**src/rtl/perf_monitor.sv**
```systemverilog
`default_nettype none
// ============================================================================
//  Module      : perf_monitor
//  Description : Pipeline performance monitor. Counts run cycles, non-branch
//                stalls, IF/ID flushes and retired instructions while the CPU
//                is started, stopping after MAX_CYCLES counted cycles.
//                Counters saturate and never wrap. Any counter can be read
//                with a one-cycle request/valid handshake.
//  Parameters  : CNT_W       counter width in bits
//                MAX_CYCLES  counted cycles after which counting stops
//  Ports       : clk_i       clock, rising edge active
//                rst_i       asynchronous active-low reset
//                start_i     counting enabled while high
//                stall_i     hazard-unit stall request
//                branch_i    branch decoded in ID (its stalls are excluded)
//                flush_i     IF/ID flush
//                retire_i    instruction retiring with a write
//                clear_i     synchronous clear of counters and state
//                rd_req_i    read request pulse
//                rd_sel_i    0 cycle, 1 stall, 2 flush, 3 retire
//                rd_valid_o  read data valid pulse, one cycle after request
//                rd_data_o   selected counter value, 0 when not valid
//                done_o      high while MAX_CYCLES have been counted
//  Options     : PERF_SNAPSHOT_EN  when defined, counters are copied into
//                shadow registers on entry to DONE and reads return those
//  Revision    : 1.0  initial release
// ============================================================================
module perf_monitor #(
   parameter int CNT_W      = 32,
   parameter int MAX_CYCLES = 64
) (
   input  logic             clk_i,
   input  logic             rst_i,
   input  logic             start_i,
   input  logic             stall_i,
   input  logic             branch_i,
   input  logic             flush_i,
   input  logic             retire_i,
   input  logic             clear_i,
   input  logic             rd_req_i,
   input  logic [1:0]       rd_sel_i,
   output logic             rd_valid_o,
   output logic [CNT_W-1:0] rd_data_o,
   output logic             done_o
);

   localparam logic [1:0] c_ST_IDLE = 2'd0;
   localparam logic [1:0] c_ST_RUN  = 2'd1;
   localparam logic [1:0] c_ST_DONE = 2'd2;

   localparam logic [CNT_W-1:0] c_ONE     = CNT_W'(1);
   localparam logic [CNT_W-1:0] c_MAX_CNT = CNT_W'(MAX_CYCLES);
   // A limit beyond the counter's saturation value can never be hit; the
   // truncated compare value must then be ignored.
   localparam bit c_MAX_REACHABLE = (MAX_CYCLES > 0) &&
      (longint'(MAX_CYCLES) <= ((longint'(1) << CNT_W) - longint'(1)));

   logic [1:0]       r_state;
   logic [1:0]       w_state_next;
   logic [CNT_W-1:0] r_cycle;
   logic [CNT_W-1:0] r_stall;
   logic [CNT_W-1:0] r_flush;
   logic [CNT_W-1:0] r_retire;
   logic [CNT_W-1:0] w_cycle_next;
   logic [CNT_W-1:0] w_stall_next;
   logic [CNT_W-1:0] w_flush_next;
   logic [CNT_W-1:0] w_retire_next;
   logic [CNT_W-1:0] w_rd_val;
   logic             r_rd_valid;
   logic [CNT_W-1:0] r_rd_data;

   function automatic logic [CNT_W-1:0] sat_inc(input logic [CNT_W-1:0] v,
                                                input logic en);
      return (en && (v != '1)) ? (v + c_ONE) : v;
   endfunction

   // ------------------------------------------------------------------------
   // Next-state and counter update
   // ------------------------------------------------------------------------
   always_comb begin
      w_state_next  = r_state;
      w_cycle_next  = r_cycle;
      w_stall_next  = r_stall;
      w_flush_next  = r_flush;
      w_retire_next = r_retire;
      case (r_state)
         c_ST_IDLE: begin
            // The starting edge only arms the monitor; nothing is counted.
            if (start_i) begin
               w_state_next = c_ST_RUN;
            end
         end
         c_ST_RUN: begin
            if (!start_i) begin
               w_state_next = c_ST_IDLE;
            end else begin
               w_cycle_next  = sat_inc(r_cycle, 1'b1);
               w_stall_next  = sat_inc(r_stall, stall_i & ~branch_i);
               w_flush_next  = sat_inc(r_flush, flush_i);
               w_retire_next = sat_inc(r_retire, retire_i);
               if (c_MAX_REACHABLE && (w_cycle_next == c_MAX_CNT)) begin
                  w_state_next = c_ST_DONE;
               end
            end
         end
         c_ST_DONE: begin
            w_state_next = c_ST_DONE;
         end
         default: begin
            w_state_next = c_ST_IDLE;
         end
      endcase
   end

   always_ff @(posedge clk_i or negedge rst_i) begin
      if (!rst_i) begin
         r_state  <= c_ST_IDLE;
         r_cycle  <= '0;
         r_stall  <= '0;
         r_flush  <= '0;
         r_retire <= '0;
      end else if (clear_i) begin
         r_state  <= c_ST_IDLE;
         r_cycle  <= '0;
         r_stall  <= '0;
         r_flush  <= '0;
         r_retire <= '0;
      end else begin
         r_state  <= w_state_next;
         r_cycle  <= w_cycle_next;
         r_stall  <= w_stall_next;
         r_flush  <= w_flush_next;
         r_retire <= w_retire_next;
      end
   end

   // ------------------------------------------------------------------------
   // Read source: shadow copy or live counters
   // ------------------------------------------------------------------------
`ifdef PERF_SNAPSHOT_EN
   logic [CNT_W-1:0] r_sh_cycle;
   logic [CNT_W-1:0] r_sh_stall;
   logic [CNT_W-1:0] r_sh_flush;
   logic [CNT_W-1:0] r_sh_retire;
   logic             w_enter_done;

   // Capture the values as they will be after the edge that enters DONE.
   assign w_enter_done = (r_state == c_ST_RUN) && (w_state_next == c_ST_DONE);

   always_ff @(posedge clk_i or negedge rst_i) begin
      if (!rst_i) begin
         r_sh_cycle  <= '0;
         r_sh_stall  <= '0;
         r_sh_flush  <= '0;
         r_sh_retire <= '0;
      end else if (clear_i) begin
         r_sh_cycle  <= '0;
         r_sh_stall  <= '0;
         r_sh_flush  <= '0;
         r_sh_retire <= '0;
      end else if (w_enter_done) begin
         r_sh_cycle  <= w_cycle_next;
         r_sh_stall  <= w_stall_next;
         r_sh_flush  <= w_flush_next;
         r_sh_retire <= w_retire_next;
      end
   end

   always_comb begin
      w_rd_val = '0;
      case (rd_sel_i)
         2'd0:    w_rd_val = r_sh_cycle;
         2'd1:    w_rd_val = r_sh_stall;
         2'd2:    w_rd_val = r_sh_flush;
         default: w_rd_val = r_sh_retire;
      endcase
   end
`else
   always_comb begin
      w_rd_val = '0;
      case (rd_sel_i)
         2'd0:    w_rd_val = r_cycle;
         2'd1:    w_rd_val = r_stall;
         2'd2:    w_rd_val = r_flush;
         default: w_rd_val = r_retire;
      endcase
   end
`endif

   // ------------------------------------------------------------------------
   // Read response: registers hold pre-edge values, so a read coinciding
   // with an increment or a clear returns the value before that edge.
   // ------------------------------------------------------------------------
   always_ff @(posedge clk_i or negedge rst_i) begin
      if (!rst_i) begin
         r_rd_valid <= 1'b0;
         r_rd_data  <= '0;
      end else begin
         r_rd_valid <= rd_req_i;
         r_rd_data  <= rd_req_i ? w_rd_val : '0;
      end
   end

   assign rd_valid_o = r_rd_valid;
   assign rd_data_o  = r_rd_data;
   assign done_o     = (r_state == c_ST_DONE);

endmodule
`default_nettype wire
```
**config.mk**
```make
export PLATFORM = asap7
export DESIGN_NAME = perf_monitor
export DESIGN_NICKNAME = d
export VERILOG_FILES = /design/src/rtl/perf_monitor.sv
export SDC_FILE = /design/constraint.sdc
export NUM_CORES = 1
export LEC_CHECK = 0
export ABC_AREA = 1
export BUFFER_PORTS_ARGS = -buffer_cell BUFx2_ASAP7_75t_R
export CORE_UTILIZATION = 45
export CORNER = TC
export CTS_BUF_LIST = BUFx2_ASAP7_75t_R
export DETAILED_ROUTE_END_ITERATION = 6
export PLACE_DENSITY = 0.73
export SLEW_MARGIN = 5
export SYNTH_ARGS = -nofsm -noshare
export SYNTH_HDL_FRONTEND = slang
export SYNTH_SLANG_ARGS = --single-unit
```
**constraint.sdc**
```tcl
# times in ps, capacitances in fF
create_clock -name clk_i -period 530 [get_ports clk_i]
set_input_delay 26.5 -clock clk_i [delete_from_list [all_inputs] [get_ports clk_i]]
set_output_delay 26.5 -clock clk_i [all_outputs]
set_load 1 [all_outputs]
```
==> results of run 1 <==
-- sequential cells by signal (all words and copies together) (netlist names) --
name        cells
r_flush        32
r_stall        32
r_cycle        32
r_retire       32
rd_valid_o      1
rd_data_o      32
r_state         2
-- cell usage after synthesis --
library cell	number
OR3x1_ASAP7_75t_R	5
AOI211x1_ASAP7_75t_R	1
OAI21x1_ASAP7_75t_R	82
NOR2x2_ASAP7_75t_R	5
XOR2x2_ASAP7_75t_R	50
AO21x1_ASAP7_75t_R	38
AND4x1_ASAP7_75t_R	13
NOR3x2_ASAP7_75t_R	3
OR2x2_ASAP7_75t_R	1
AND5x1_ASAP7_75t_R	3
OAI22x1_ASAP7_75t_R	15
BUFx3_ASAP7_75t_R	7
DFFASRHQNx1_ASAP7_75t_R	163
BUFx4_ASAP7_75t_R	1
NAND2x1_ASAP7_75t_R	129
AND2x2_ASAP7_75t_R	30
BUFx2_ASAP7_75t_R	43
AOI22x1_ASAP7_75t_R	1
NAND3x2_ASAP7_75t_R	4
AND3x2_ASAP7_75t_R	1
AO32x1_ASAP7_75t_R	1
AOI21x1_ASAP7_75t_R	65
NOR3x1_ASAP7_75t_R	17
INVx1_ASAP7_75t_R	202
BUFx4f_ASAP7_75t_R	2
AO22x1_ASAP7_75t_R	85
NAND3x1_ASAP7_75t_R	42
AND2x4_ASAP7_75t_R	1
AO31x2_ASAP7_75t_R	1
NAND2x2_ASAP7_75t_R	6
BUFx6f_ASAP7_75t_R	3
OA21x2_ASAP7_75t_R	44
TIEHIx1_ASAP7_75t_R	1
NOR2x1_ASAP7_75t_R	148
OR5x1_ASAP7_75t_R	3
INVx2_ASAP7_75t_R	2
OR4x1_ASAP7_75t_R	5
AND3x4_ASAP7_75t_R	1
AND3x1_ASAP7_75t_R	42
-- routing by layer --
layer | global-route usage [%] | up-vias | part of all wire [%]
M2 | 23.4 | 6753 | 37
M7 | 0 | - | 0
M5 | 1.79 | 2 | 1.8
M6 | 0 | 0 | 0
M1 | - | 4370 | -
M3 | 20.2 | 707 | 51
M4 | 2.11 | 61 | 9.6
-- power groups by stage --
stage | Clock (mW) | Combinational [mW] | Sequential, mW
finish | 0.163 | 0.0627 | 0.203
detailed placement | 0 | 0.0610 | 0.211
floorplan | 0 | 0.0478 | 0.211
global placement | 0 | 0.0606 | 0.211
global route | 0.176 | 0.0665 | 0.203
CTS | 0.166 | 0.0624 | 0.203
-- critical path, cell delays in order, from the launching register on --
cell	delay, ps
DFFASRHQNx1_ASAP7_75t_R	83
NOR2x1_ASAP7_75t_R	24
AND3x1_ASAP7_75t_R	41
AND3x1_ASAP7_75t_R	42
INVx1_ASAP7_75t_R	24
NOR3x1_ASAP7_75t_R	35
NAND3x1_ASAP7_75t_R	31
OAI21x1_ASAP7_75t_R	61
BUFx3_ASAP7_75t_R	57
NAND3x1_ASAP7_75t_R	17
NAND2x1_ASAP7_75t_R	17
-- final timing paths --
check / to / slack (ps) / startpoint / cells past startpoint
worst max register to register: r_retire[30] / 70 / r_retire[13] / 10
worst max-delay path: r_retire[30] / 70 / r_retire[13] / 10
min in group asynchronous: r_cycle[30] / 13 / rst_i / 5
worst min register to register: r_stall[4] / 53 / r_stall[4] / 1
max in group asynchronous: r_stall[6] / 419 / rst_i / 5
worst min-delay path: r_state[0] / 8 / start_i / 5
-- kinds of logic (layout without fill, tap and decap cells) --
kind of cell	after synthesis	count (layout)	share of synthesized area, %
other cells	1	163	0.0258
xor+xnor	50	50	4.73
simple gates	459	459	27.8
buf+inv	260	301	7.95
compound gates	333	333	23.0
flops	163	163	36.5
-- per-stage QoR --
| step | total power, mW | worst slack, ps | instance area (um2) | instances | util [%] |
|---|---|---|---|---|---|
| after CTS | 0.432 | 75.0 | 184 | 1610 | 49.6 |
| final | 0.429 | 69.9 | 184 | 1611 | 49.6 |
| after global routing | 0.445 | 54.6 | 184 | 1611 | 49.6 |
| after global placement | 0.271 | 85.9 | 181 | 1572 | 48.8 |
| after detailed placement | 0.272 | 81.4 | 181 | 1572 | 48.8 |
| after floorplan | 0.258 | 145 | 177 | 1428 | - |
-- area by class of cell --
type / count / area [um2] / share of cell area, %
multi-input cells: 842 / 94.1 / 51.2
clock inverters: 10 / 0.627 / 0.341
inverters: 204 / 8.98 / 4.89
clock buffers: 17 / 1.24 / 0.674
tie cells: 163 / 7.13 / 3.88
flip-flops and latches: 163 / 61.8 / 33.6
well taps: 142 / 4.14 / 2.25
repair buffers: 70 / 5.69 / 3.09
-- cell usage in the layout, fill, tap and decap left out, types with 3 or more instances in the layout --
master                   instances
INVx1_ASAP7_75t_R              201
DFFASRHQNx1_ASAP7_75t_R        163
TIEHIx1_ASAP7_75t_R            163
NOR2x1_ASAP7_75t_R             148
NAND2x1_ASAP7_75t_R            129
AO22x1_ASAP7_75t_R              85
OAI21x1_ASAP7_75t_R             82
BUFx2_ASAP7_75t_R               72
AOI21x1_ASAP7_75t_R             65
XOR2x2_ASAP7_75t_R              50
OA21x2_ASAP7_75t_R              44
AND3x1_ASAP7_75t_R              42
NAND3x1_ASAP7_75t_R             42
AO21x1_ASAP7_75t_R              38
AND2x2_ASAP7_75t_R              30
NOR3x1_ASAP7_75t_R              17
OAI22x1_ASAP7_75t_R             15
AND4x1_ASAP7_75t_R              13
INVx2_ASAP7_75t_R                9
BUFx3_ASAP7_75t_R                9
NAND2x2_ASAP7_75t_R              6
NOR2x2_ASAP7_75t_R               5
OR4x1_ASAP7_75t_R                5
OR3x1_ASAP7_75t_R                5
INVx3_ASAP7_75t_R                4
NAND3x2_ASAP7_75t_R              4
BUFx6f_ASAP7_75t_R               4
NOR3x2_ASAP7_75t_R               3
OR5x1_ASAP7_75t_R                3
AND5x1_ASAP7_75t_R               3
==> out/results.txt, run 1 <==
The run finished with clean final reports. Across the routed clock network, the largest skew measured is 9.00 ps. The total standard cell area after synthesis was 169 um2. The die is 21.4 um tall. The via count of the first global-routing pass came out at 10699. Measured against its own limit, the worst slew margin works out to 9.32%. Number of buffers inserted by hold repair at cts: 11.

The logs give 17 for the clock buffer count from CTS and 39 for the count of distinct cell types in the synthesized netlist. The average wire per cell in the routed design came out at 2.26 um. The placeable core region is 371 um2. Counting along the longest clock path gives a buffer depth of 2.

The cell-internal power was 0.252 mW. The tightest min-delay check is of the in -> reg type. 0 antenna diodes ended up in the layout. Buffer type at the clock tree root: BUFx2_ASAP7_75t_R. The clock network accounts for 38.1% of the total power.

Across the run, the number of max-cap violations was 0. The run gives 164 as the pin count of the biggest net entering global routing. Clock-pin slew was measured on the worst setup and hold paths at 38 ps. The worst endpoint required time came out at 599 ps. Across every metal layer, demand over resource in global routing totals 9.76%.

For the final routed database, the setup TNS stands at 0 ps. For the TritonCTS sink count, the log shows 163. Synthesized instance count: 1266. The analysis attributes to net switching a power of 0.177 mW. Routability-driven placement finished with a final weighted congestion of 0.614.

The tools report the number of violations reported at the end of detailed-routing iteration 0 as 296. At the pin with the least slew margin, the transition time is 290 ps. In this run the remaining antenna-violating nets after routing total 0.

After synthesis, the largest area contributor takes up 36.5% of total cell area. The largest voltage drop on the vdd net came out at 1150 uV. After detailed routing, the M4 layer carries 349 um of wire. Part of the cycle the worst path needs: 86.8%. Yosys attributes the largest share of cell area to DFFASRHQNx1_ASAP7_75t_R (36%), NOR2x1_ASAP7_75t_R (7.6%), NAND2x1_ASAP7_75t_R (6.7%). For the worst-skew pair, the clock arrives at the later sink with an insertion delay of 90 ps.

Detailed routing inserted a total of 11893 vias. The die is 21.4 um wide. In the routed design, unresolved DRC markers number 0.

The combinational power share came out at 14.6%. The number of setup violations in the final report came out at 0. Hold is met by 8.07 ps. The clock tree synthesis step divided the H-tree into 4 levels.

The data arrival at the endpoint of the critical path is 529 ps, and the number of nets in the layout is 1472. Setup repair after global routing left no endpoint under its margin. The proportion of synthesized chip area in sequential cells is 36.5%, and the first-pass GRT wire length is 5690 um. The logs give 0 for the final number of max-transition violations and 1350 um for the M2 wire length. Counting I/O delays and the setup requirement, the final critical path takes 460 ps. The number of optimization iterations in the first detailed-route pass was 4; the largest fanout on the critical path was 13. Detailed routing placed a total of 1870 um of wire on M3.

The leakage power of the design is 128 nW, and the number of top-level pins is 45. Global routing finished with a remaining overflow of 0. For this run, the top clock speed supported by timing is 2170 MHz.

By startpoint and endpoint, the worst setup path is classified as reg -> reg. Capturing element type of the critical path: a register. TritonCTS built the clock tree. The total wirelength of the detailed-routed design is 3640 um. Registers are responsible for 47.3% of the overall power. The area growth from synthesis to layout was 8.43%; the number of synthesized register bits was 163. After clock tree synthesis, the repair step resized 0 gates. The total power per unit cell area works out to 2340 nW/um2.

A synthesized cell averages 0.134 um2. Summed over all instances, the cell type with the most area after synthesis is DFFASRHQNx1_ASAP7_75t_R. The final hold violation count was 0. The worst setup path is launched from a register.

In this run the core area contains 71 standard-cell rows. Net switching is 41.3% of the power. For the warning count from the yosys run, the log shows 1. The mean number of vias per cell works out to 7.38.

The total of buffers placed on input and output ports works out to 44. Detailed placement finished with a half-perimeter wire length of 2680 um. The share of cells above drive strength 1 came out at 16.8%.

For this configuration, the core starts out at a cell density of 45.7%. The layout has 1896 filler cells. The number of setup buffers added after CTS is 0.

For the area enclosed by the die boundary, the log shows 458 um2.
No activity file was read; power rests on OpenSTA's default activity.
==> run 2: changes to the inputs <==
--- a/config.mk
+++ b/config.mk
@@ -5,13 +5,12 @@
 export SDC_FILE = /design/constraint.sdc
 export NUM_CORES = 1
 export LEC_CHECK = 0
-export ABC_AREA = 1
 export BUFFER_PORTS_ARGS = -buffer_cell BUFx2_ASAP7_75t_R
 export CORE_UTILIZATION = 45
 export CORNER = TC
 export CTS_BUF_LIST = BUFx2_ASAP7_75t_R
 export DETAILED_ROUTE_END_ITERATION = 6
-export PLACE_DENSITY = 0.73
+export PLACE_DENSITY = 0.74
 export SLEW_MARGIN = 5
 export SYNTH_ARGS = -nofsm -noshare
 export SYNTH_HDL_FRONTEND = slang
==> run 2 against run 1 <==
Effect of this change:
- via count shrank 20%
- global-route usage is 1.2 points lower
- non-clock buffer count shrank 1
- clock power grew 35%
- first-iteration DRC count down 3.0%
- power grew 17%
- clock skew rose by 2.2 ps
- combinational power up 12%
- sequential power is 4% higher
- count of clock-buffer cells in the layout unchanged
- hold slack hardly changed
- final area shrank 16%
- critical path type unchanged
==> out/results.txt, run 2 <==
The flow ran to the end, and the final reports show no timing, DRC or antenna violations. For the post-route cell area, the log shows 154 um2 (-16%). Proportion of synthesized chip area in sequential cells: 45.3% (+8.9 points). Traced cell by cell, the critical path runs through OR4x1, OR5x1, OR4x1, OAI21x1, OR4x1, OR3x1, XNOR2x2, NOR2x1. For the detailed-route DRC error count, the log shows 0 (unchanged). The data arrival at the endpoint of the critical path is 541 ps (+12 ps), and the mean post-synth cell area is 0.141 um2 (+5.1%).

STA classifies the critical path startpoint as a register. Class of the tightest hold or removal check: in -> reg. The storage element area is 61.8 um2 (unchanged). TritonCTS built the clock tree. The number of setup violations in the final report was 0 (unchanged). The run gives 65.1 um2 (-31%) as the area taken by multi-input logic gates.

The instance area after placement was 148 um2 (-18%). The tools report the total via count in the routed design as 9466 (-20%). On the critical path, the stage with the largest delay is an instance of DFFASRHQNx1_ASAP7_75t_R. Relative to the synthesized area, the layout overhead comes to 12.9%. Total inserted antenna cells: 0 (unchanged). The part of the cycle the worst path needs works out to 89.2% (+2.4 points).

The number of violations reported at the end of detailed-routing iteration 0 was 287 (-3.0%); the overall global routing resource usage was 8.56% (-1.2 points). The async set-reset flop share out of synthesis was 100% (unchanged); the average wire per cell in the routed design was 2.02 um (-10%). The tools report the largest clock skew in the final design as 11.2 ps (+2.16 ps). For the max-capacitance violation count, the log shows 0 (unchanged). The clock latency on the worst-skew pair is 92 ps (+2 ps), and the total standard cell area after synthesis is 136 um2 (-20%).

The warning count from the yosys run is 1 (unchanged). The CTS clock-pin slew for the worst setup and hold paths was 55 ps (+17 ps); the routed length on M3 was 1290 um (-31%). The number of top-level pins came out at 45 (unchanged).

The total power per unit cell area was 3260 nW/um2 (+40%); the pin count of the biggest net entering global routing was 95 (-42%). The buffer type at the clock tree root was BUFx2_ASAP7_75t_R. The peak per-stage delay on the critical path was 89 ps (+6 ps); the total of buffers placed on input and output ports was 44 (unchanged).

The antenna violation net count after detailed routing is 0 (unchanged), and the largest voltage drop on the vdd net is 1550 uV (+35%). The run gives 1179 (-20%) as the number of nets in the layout. The total negative slack for setup checks was 0 ps (unchanged). The run gives 0.569 (-7.3%) as the routability congestion estimate from global placement. The number of H-tree levels was 4 (unchanged); the final hold violation count was 0 (unchanged).

The highest clock rate is 2120 MHz (-2.7%), and the count of fill cells added during filler insertion is 1507 (-21%). The first-pass GRT wire length came out at 4230 um (-26%). The worst setup path is captured at a register.

The tools report the number of optimization iterations in the first detailed-route pass as 5 (+1). Clock buffer count from CTS: 17 (unchanged). The floorplan die height is 19.4 um (-9.3%).

The worst max-slew margin expressed relative to the limit is 17.6% (+8.3 points). The placeable core region is 300 um2 (-19%). The logs give 0 (unchanged) for the total setup buffers inserted after CTS and 263 um (-25%) for the total length of routed M4 wires. The clock tree buffer depth was 2 (unchanged).

The critical path in this run is classified as reg -> reg. The starting density of the core is 45.5% (-0.22 points). The M2 wire length was 1050 um (-22%). Final number of max-transition violations: 0 (unchanged). The synthesized instance count is 969 (-23%). The tools report the leakage power of the design as 106 nW (-17%). Via count of the first global-routing pass: 8443 (-21%). The final core utilization is 51.4% (+1.8 points). The count of distinct cell types in the synthesized netlist was 28 (-28%).

The fraction of post-synthesis cell area in the top cell type by area is 45.3% (+8.9 points). Die width: 19.4 um (-9.3%). For the sum of net half-perimeters after detailed placement, the log shows 1840 um (-31%). The mean number of vias per cell came out at 7.23 (-2.0%).

The primary flip-flop cell chosen by synthesis mapping was DFFASRHQNx1_ASAP7_75t_R. Ranked by total cell area, the synthesized netlist is headed by DFFASRHQNx1_ASAP7_75t_R (45%), NAND2x1_ASAP7_75t_R (6.7%), OA211x2_ASAP7_75t_R (6.6%). The total wirelength of the detailed-routed design was 2650 um (-27%); the number of synthesized register bits was 163 (unchanged). The row count came out at 64 (-9.9%). The top cell types in the final layout, fill and taps aside, are DFFASRHQNx1_ASAP7_75t_R (163), TIEHIx1_ASAP7_75t_R (163), INVx1_ASAP7_75t_R (127). The cell occurring most often along the worst timing path is OR4x1_ASAP7_75t_R.

The logs give 0 (unchanged) for the sum of overflow across all layers after global routing and 163 (unchanged) for the TritonCTS sink count. The pin slew with the least headroom to its limit was 264 ps (-26.5 ps). The clock period minus final worst setup slack was 473 ps (+12.7 ps). Setup repair after global routing left no endpoint under its margin.

The run gives 376 um2 (-18%) as the area enclosed by the die boundary. The share of cells above drive strength 1 is 27.9% (+11 points), and the largest fanout on the critical path is 16 (+3). The biggest area contributor in the post-synthesis netlist is DFFASRHQNx1_ASAP7_75t_R. The most common cell in the synthesized netlist is DFFASRHQNx1_ASAP7_75t_R.

By count the netlist is led by DFFASRHQNx1_ASAP7_75t_R (163), INVx1_ASAP7_75t_R (128), NAND2x1_ASAP7_75t_R (105), OA211x2_ASAP7_75t_R (77), OR3x1_ASAP7_75t_R (65). Worst endpoint required time: 598 ps (about the same).
## run 2: worst paths after layout
path / from / endpoint / slack [ps] / cells after the start
setup / recovery: r_retire[0] / r_retire[16] / 57 / 8
hold / removal: clear_i / r_cycle[31] / 8 / 2
setup reg to reg: r_retire[0] / r_retire[16] / 57 / 8
hold reg to reg: r_flush[21] / r_flush[21] / 62 / 1
max in group asynchronous: rst_i / r_retire[11] / 392 / 5
min in group asynchronous: rst_i / r_flush[25] / 10 / 4
## run 2: metal layers
metal / GRT usage [%] / vias to the layer above / share of wire, %
M5: 1.57 / 0 / 1.6
M2: 21.7 / 5309 / 40
M7: 0 / - / 0
M1: - / 3544 / -
M3: 16.7 / 576 / 49
M6: 0 / 0 / 0
M4: 1.88 / 37 / 9.9
## run 2: cell families (layout without fill, tap and decap cells)
group	Yosys count	in the layout	synth area share, %
compound gates	200	200	16.9
flops	163	163	45.3
buf+inv	179	229	6.85
simple gates	379	379	25.3
other cells	1	163	0.0321
xor+xnor	47	47	5.54
## run 2: final cells by class
| type | count | area share (%) |
|---|---|---|
| tie cells | 163 | 4.63 |
| well taps | 128 | 2.43 |
| inverters | 128 | 3.65 |
| multi-input cells | 626 | 42.3 |
| clock buffers | 17 | 0.805 |
| clock inverters | 15 | 2.51 |
| repair buffers | 69 | 3.50 |
| flip-flops and latches | 163 | 40.2 |
## run 2: power breakdown
part | switching [mW] | internal (mW) | total [mW]
clock | 0.162 | 0.0571 | 0.220
combinational | 0.0462 | 0.0240 | 0.0703
sequential | 0.00356 | 0.208 | 0.211
total | 0.212 | 0.289 | 0.501
## run 2: worst max-delay path: cells and delay by family (launching register included)
| kind | cells | cell delay [ps] |
|---|---|---|
| DFF | 1 | 89 |
| AOI/OAI and AO/OA | 1 | 65 |
| and+or+nand+nor | 6 | 254 |
| xor gates and xnor gates | 1 | 38 |
## run 2: what timing repair did
action / 4_1_cts / 5_1_grt
hold buffers: 16 / 0
resized for setup: 0 / 0
hold endpoints to repair: 139 / 0
## run 2: stage by stage
step	total power, mW	cells	setup slack, ps	hold slack, ps
finish	0.501	1309	57.2	8.07
global route	0.522	1309	43.4	3.63
CTS	0.504	1309	56.4	6.62
detailed placement	0.288	1261	69.8	64.4
global placement	0.288	1261	77.1	63.7
floorplan	0.270	1131	91.0	5.34
==> run 3: changes to the inputs <==
--- a/config.mk
+++ b/config.mk
@@ -10,7 +10,7 @@
 export CORNER = TC
 export CTS_BUF_LIST = BUFx2_ASAP7_75t_R
 export DETAILED_ROUTE_END_ITERATION = 6
-export PLACE_DENSITY = 0.74
+export PLACE_DENSITY = 0.7
 export SLEW_MARGIN = 5
 export SYNTH_ARGS = -nofsm -noshare
 export SYNTH_HDL_FRONTEND = slang
==> run 3 against run 2 <==
Effect of this change:
- final area decreased by 0.48%
- count of clock-buffer cells in the layout unchanged
- highest routed layer is now M7
- die area unchanged
- non-clock buffer count increased by 5
- largest cell class unchanged
- global-route usage rose by 0.064 points
- largest power group is now registers
- critical path type unchanged
==> out/results.txt, run 3 (same netlist as run 2, synthesis figures left out) <==
The floorplan die height works out to 19.4 um (unchanged). The final hold violation count was 0 (unchanged); the largest fanout on the critical path was 6 (-10). Row count: 64 (unchanged). The logs give 0 (unchanged) for the max-capacitance violation count and 0 (unchanged) for the number of setup violations in the final report. The logs give 45.0% (+27 points) for the worst max-slew margin expressed relative to the limit and 65.1 um2 (unchanged) for the area taken by multi-input logic gates.

Setup repair after global routing left no endpoint under its margin. The pin count of the biggest net entering global routing came out at 96 (+1.1%). The number of nets in the layout came out at 1184 (+0.42%).

The area growth from synthesis to layout is 12.4%. For the total inserted antenna cells, the log shows 0 (unchanged). The mean number of vias per cell works out to 7.18 (-0.76%).

Capturing element type of the critical path: a register. The share of cells above drive strength 1 was 28.2% (+0.30 points). The sequential share of power came out at 43.9% (+1.7 points). The clock period minus final worst setup slack works out to 470 ps (-2.59 ps).

For the largest voltage drop on the vdd net, the log shows 1300 uV (-16%). The die width was 19.4 um (unchanged); the number of H-tree levels was 4 (unchanged). The total of buffers placed on input and output ports came out at 44 (unchanged).

The top cell types in the final layout, fill and taps aside, are DFFASRHQNx1_ASAP7_75t_R (163), TIEHIx1_ASAP7_75t_R (163), INVx1_ASAP7_75t_R (127). The sum of overflow across all layers after global routing is 0 (unchanged). The CTS clock-pin slew for the worst setup and hold paths came out at 51 ps (-4 ps). The data arrival at the endpoint of the critical path was 539 ps (-2 ps). In this run the clock root is driven by a BUFx2_ASAP7_75t_R.

The average wire per cell in the routed design was 2.01 um (-0.72%). The cell-internal power was 0.283 mW (-2.1%); the total wirelength of the detailed-routed design was 2640 um (-0.34%). The number of optimization iterations in the first detailed-route pass was 4 (-1). The flow ran to the end, and the final reports show no timing, DRC or antenna violations. The tools report the antenna violation net count after detailed routing as 0 (unchanged).

The leakage power of the design is 106 nW (+0.16%), and the total via count in the routed design is 9430 (-0.38%). The launching element type of the critical path was a register. Critical path start-end classification: reg -> reg. The count of fill cells added during filler insertion is 1550 (+2.9%), and the first-pass GRT wire length is 4230 um (about the same).

The tools report the starting density of the core as 45.5% (unchanged). The worst hold slack was 8.32 ps (+0.254 ps). The clock tree buffer depth is 2 (unchanged), and the routability congestion estimate from global placement is 0.585 (+2.8%).

Total negative slack for setup checks: 0 ps (unchanged). The detailed-route DRC error count was 0 (unchanged). The pin slew with the least headroom to its limit was 176 ps (-87.7 ps). The path class of the tightest hold or removal check is in -> reg. The number of top-level pins was 45 (unchanged). The clock latency on the worst-skew pair came out at 94 ps (about the same). For the final number of max-transition violations, the log shows 0 (unchanged). The run gives 376 um2 (unchanged) as the area enclosed by the die boundary. The clock share of power was 41.4% (-2.4 points). The number of violations reported at the end of detailed-routing iteration 0 was 349 (+22%).

The run gives 17 (unchanged) as the clock buffer count from CTS. TritonCTS built the clock tree. The net switching power figure is 0.199 mW (-6.4%), and the via count of the first global-routing pass is 8386 (-0.68%).

Storage element area: 61.8 um2 (unchanged). For the largest clock skew in the final design, the log shows 10.7 ps (-0.467 ps). The run gives 2130 MHz (+0.55%) as the highest clock rate.

The tools report the worst endpoint required time as 599 ps (about the same). The part of the cycle the worst path needs was 88.7% (-0.49 points). The switching fraction of total power was 41.3% (-1.1 points).

The total power per unit cell area works out to 3150 nW/um2 (-3.5%). For the TritonCTS sink count, the log shows 163 (unchanged). Placeable core region: 300 um2 (unchanged). The logs give 8.62% (+0.064 points) for the overall global routing resource usage and 14.7% (+0.7 points) for the combinational power share. The sum of net half-perimeters after detailed placement is 1890 um (+2.7%).
run 3: cell types whose count changed in the layout (fill, tap and decap cells not counted), moves of 2 or more:
cell / previous run / this run
BUFx2_ASAP7_75t_R: 75 / 78
CKINVDCx5p33_ASAP7_75t_R: 3 / 5
INVx6_ASAP7_75t_R: 0 / 2
CKINVDCx8_ASAP7_75t_R: 2 / 0
CKINVDCx6p67_ASAP7_75t_R: 4 / 0
run 3: final timing paths:
path / startpoint / to / slack, ps / cells past startpoint
min in group asynchronous: rst_i / r_flush[31] / 13 / 6
setup / recovery: r_retire[0] / r_retire[29] / 60 / 8
max in group asynchronous: rst_i / r_flush[6] / 444 / 6
setup reg to reg: r_retire[0] / r_retire[29] / 60 / 8
hold / removal: clear_i / r_cycle[11] / 8 / 5
hold reg to reg: r_cycle[18] / r_cycle[18] / 61 / 1
run 3: power by group through the flow:
stage	clock network (mW)	registers (mW)	logic [mW]
5_1_grt	0.212	0.212	0.0753
3_5_place_dp	0	0.220	0.0681
3_3_place_gp	0	0.220	0.0679
4_1_cts	0.201	0.211	0.0706
6_report	0.199	0.212	0.0708
2_1_floorplan	0	0.219	0.0508
run 3: timing repair:
action,in CTS,in global routing
hold buffers,19,1
hold endpoints to repair,115,12
setup buffers,0,0
run 3: metal layers:
layer | vias up | GRT usage [%] | routed length [um]
M1 | 3553 | - | -
M2 | 5327 | 21.3 | 1070
M3 | 472 | 17.0 | 1310
M4 | 66 | 1.73 | 197
M5 | 6 | 2.08 | 58
M6 | 6 | 0 | 0
M7 | - | 0.0891 | 5
run 3: worst max-delay path, stage by stage (launching register included):
cell	delay, ps
DFFASRHQNx1_ASAP7_75t_R	87
OR4x1_ASAP7_75t_R	50
OR5x1_ASAP7_75t_R	68
OR4x1_ASAP7_75t_R	58
OR3x1_ASAP7_75t_R	41
OR3x1_ASAP7_75t_R	40
OR4x1_ASAP7_75t_R	50
OR3x1_ASAP7_75t_R	37
AOI211x1_ASAP7_75t_R	16
run 3: per-stage QoR:
step | total power [mW] | util [%] | area, um2 | instances | setup slack [ps]
global route | 0.499 | 51.1 | 153 | 1314 | 50.1
finish | 0.482 | 51.1 | 153 | 1314 | 59.8
CTS | 0.483 | 51.1 | 153 | 1313 | 64.5
global placement | 0.288 | 49.3 | 148 | 1262 | 77.5
detailed placement | 0.288 | 49.3 | 148 | 1262 | 75.1
floorplan | 0.270 | - | 143 | 1131 | 91.0
run 3: final cells by class:
type,count,share of cell area (%)
Clock buffer,17,0.809
Timing Repair Buffer,74,3.90
Clock inverter,15,1.65
Tie cell,163,4.66
Tap cell,128,2.44
Sequential cell,163,40.4
Inverter,128,3.67
Multi-Input combinational cell,626,42.5
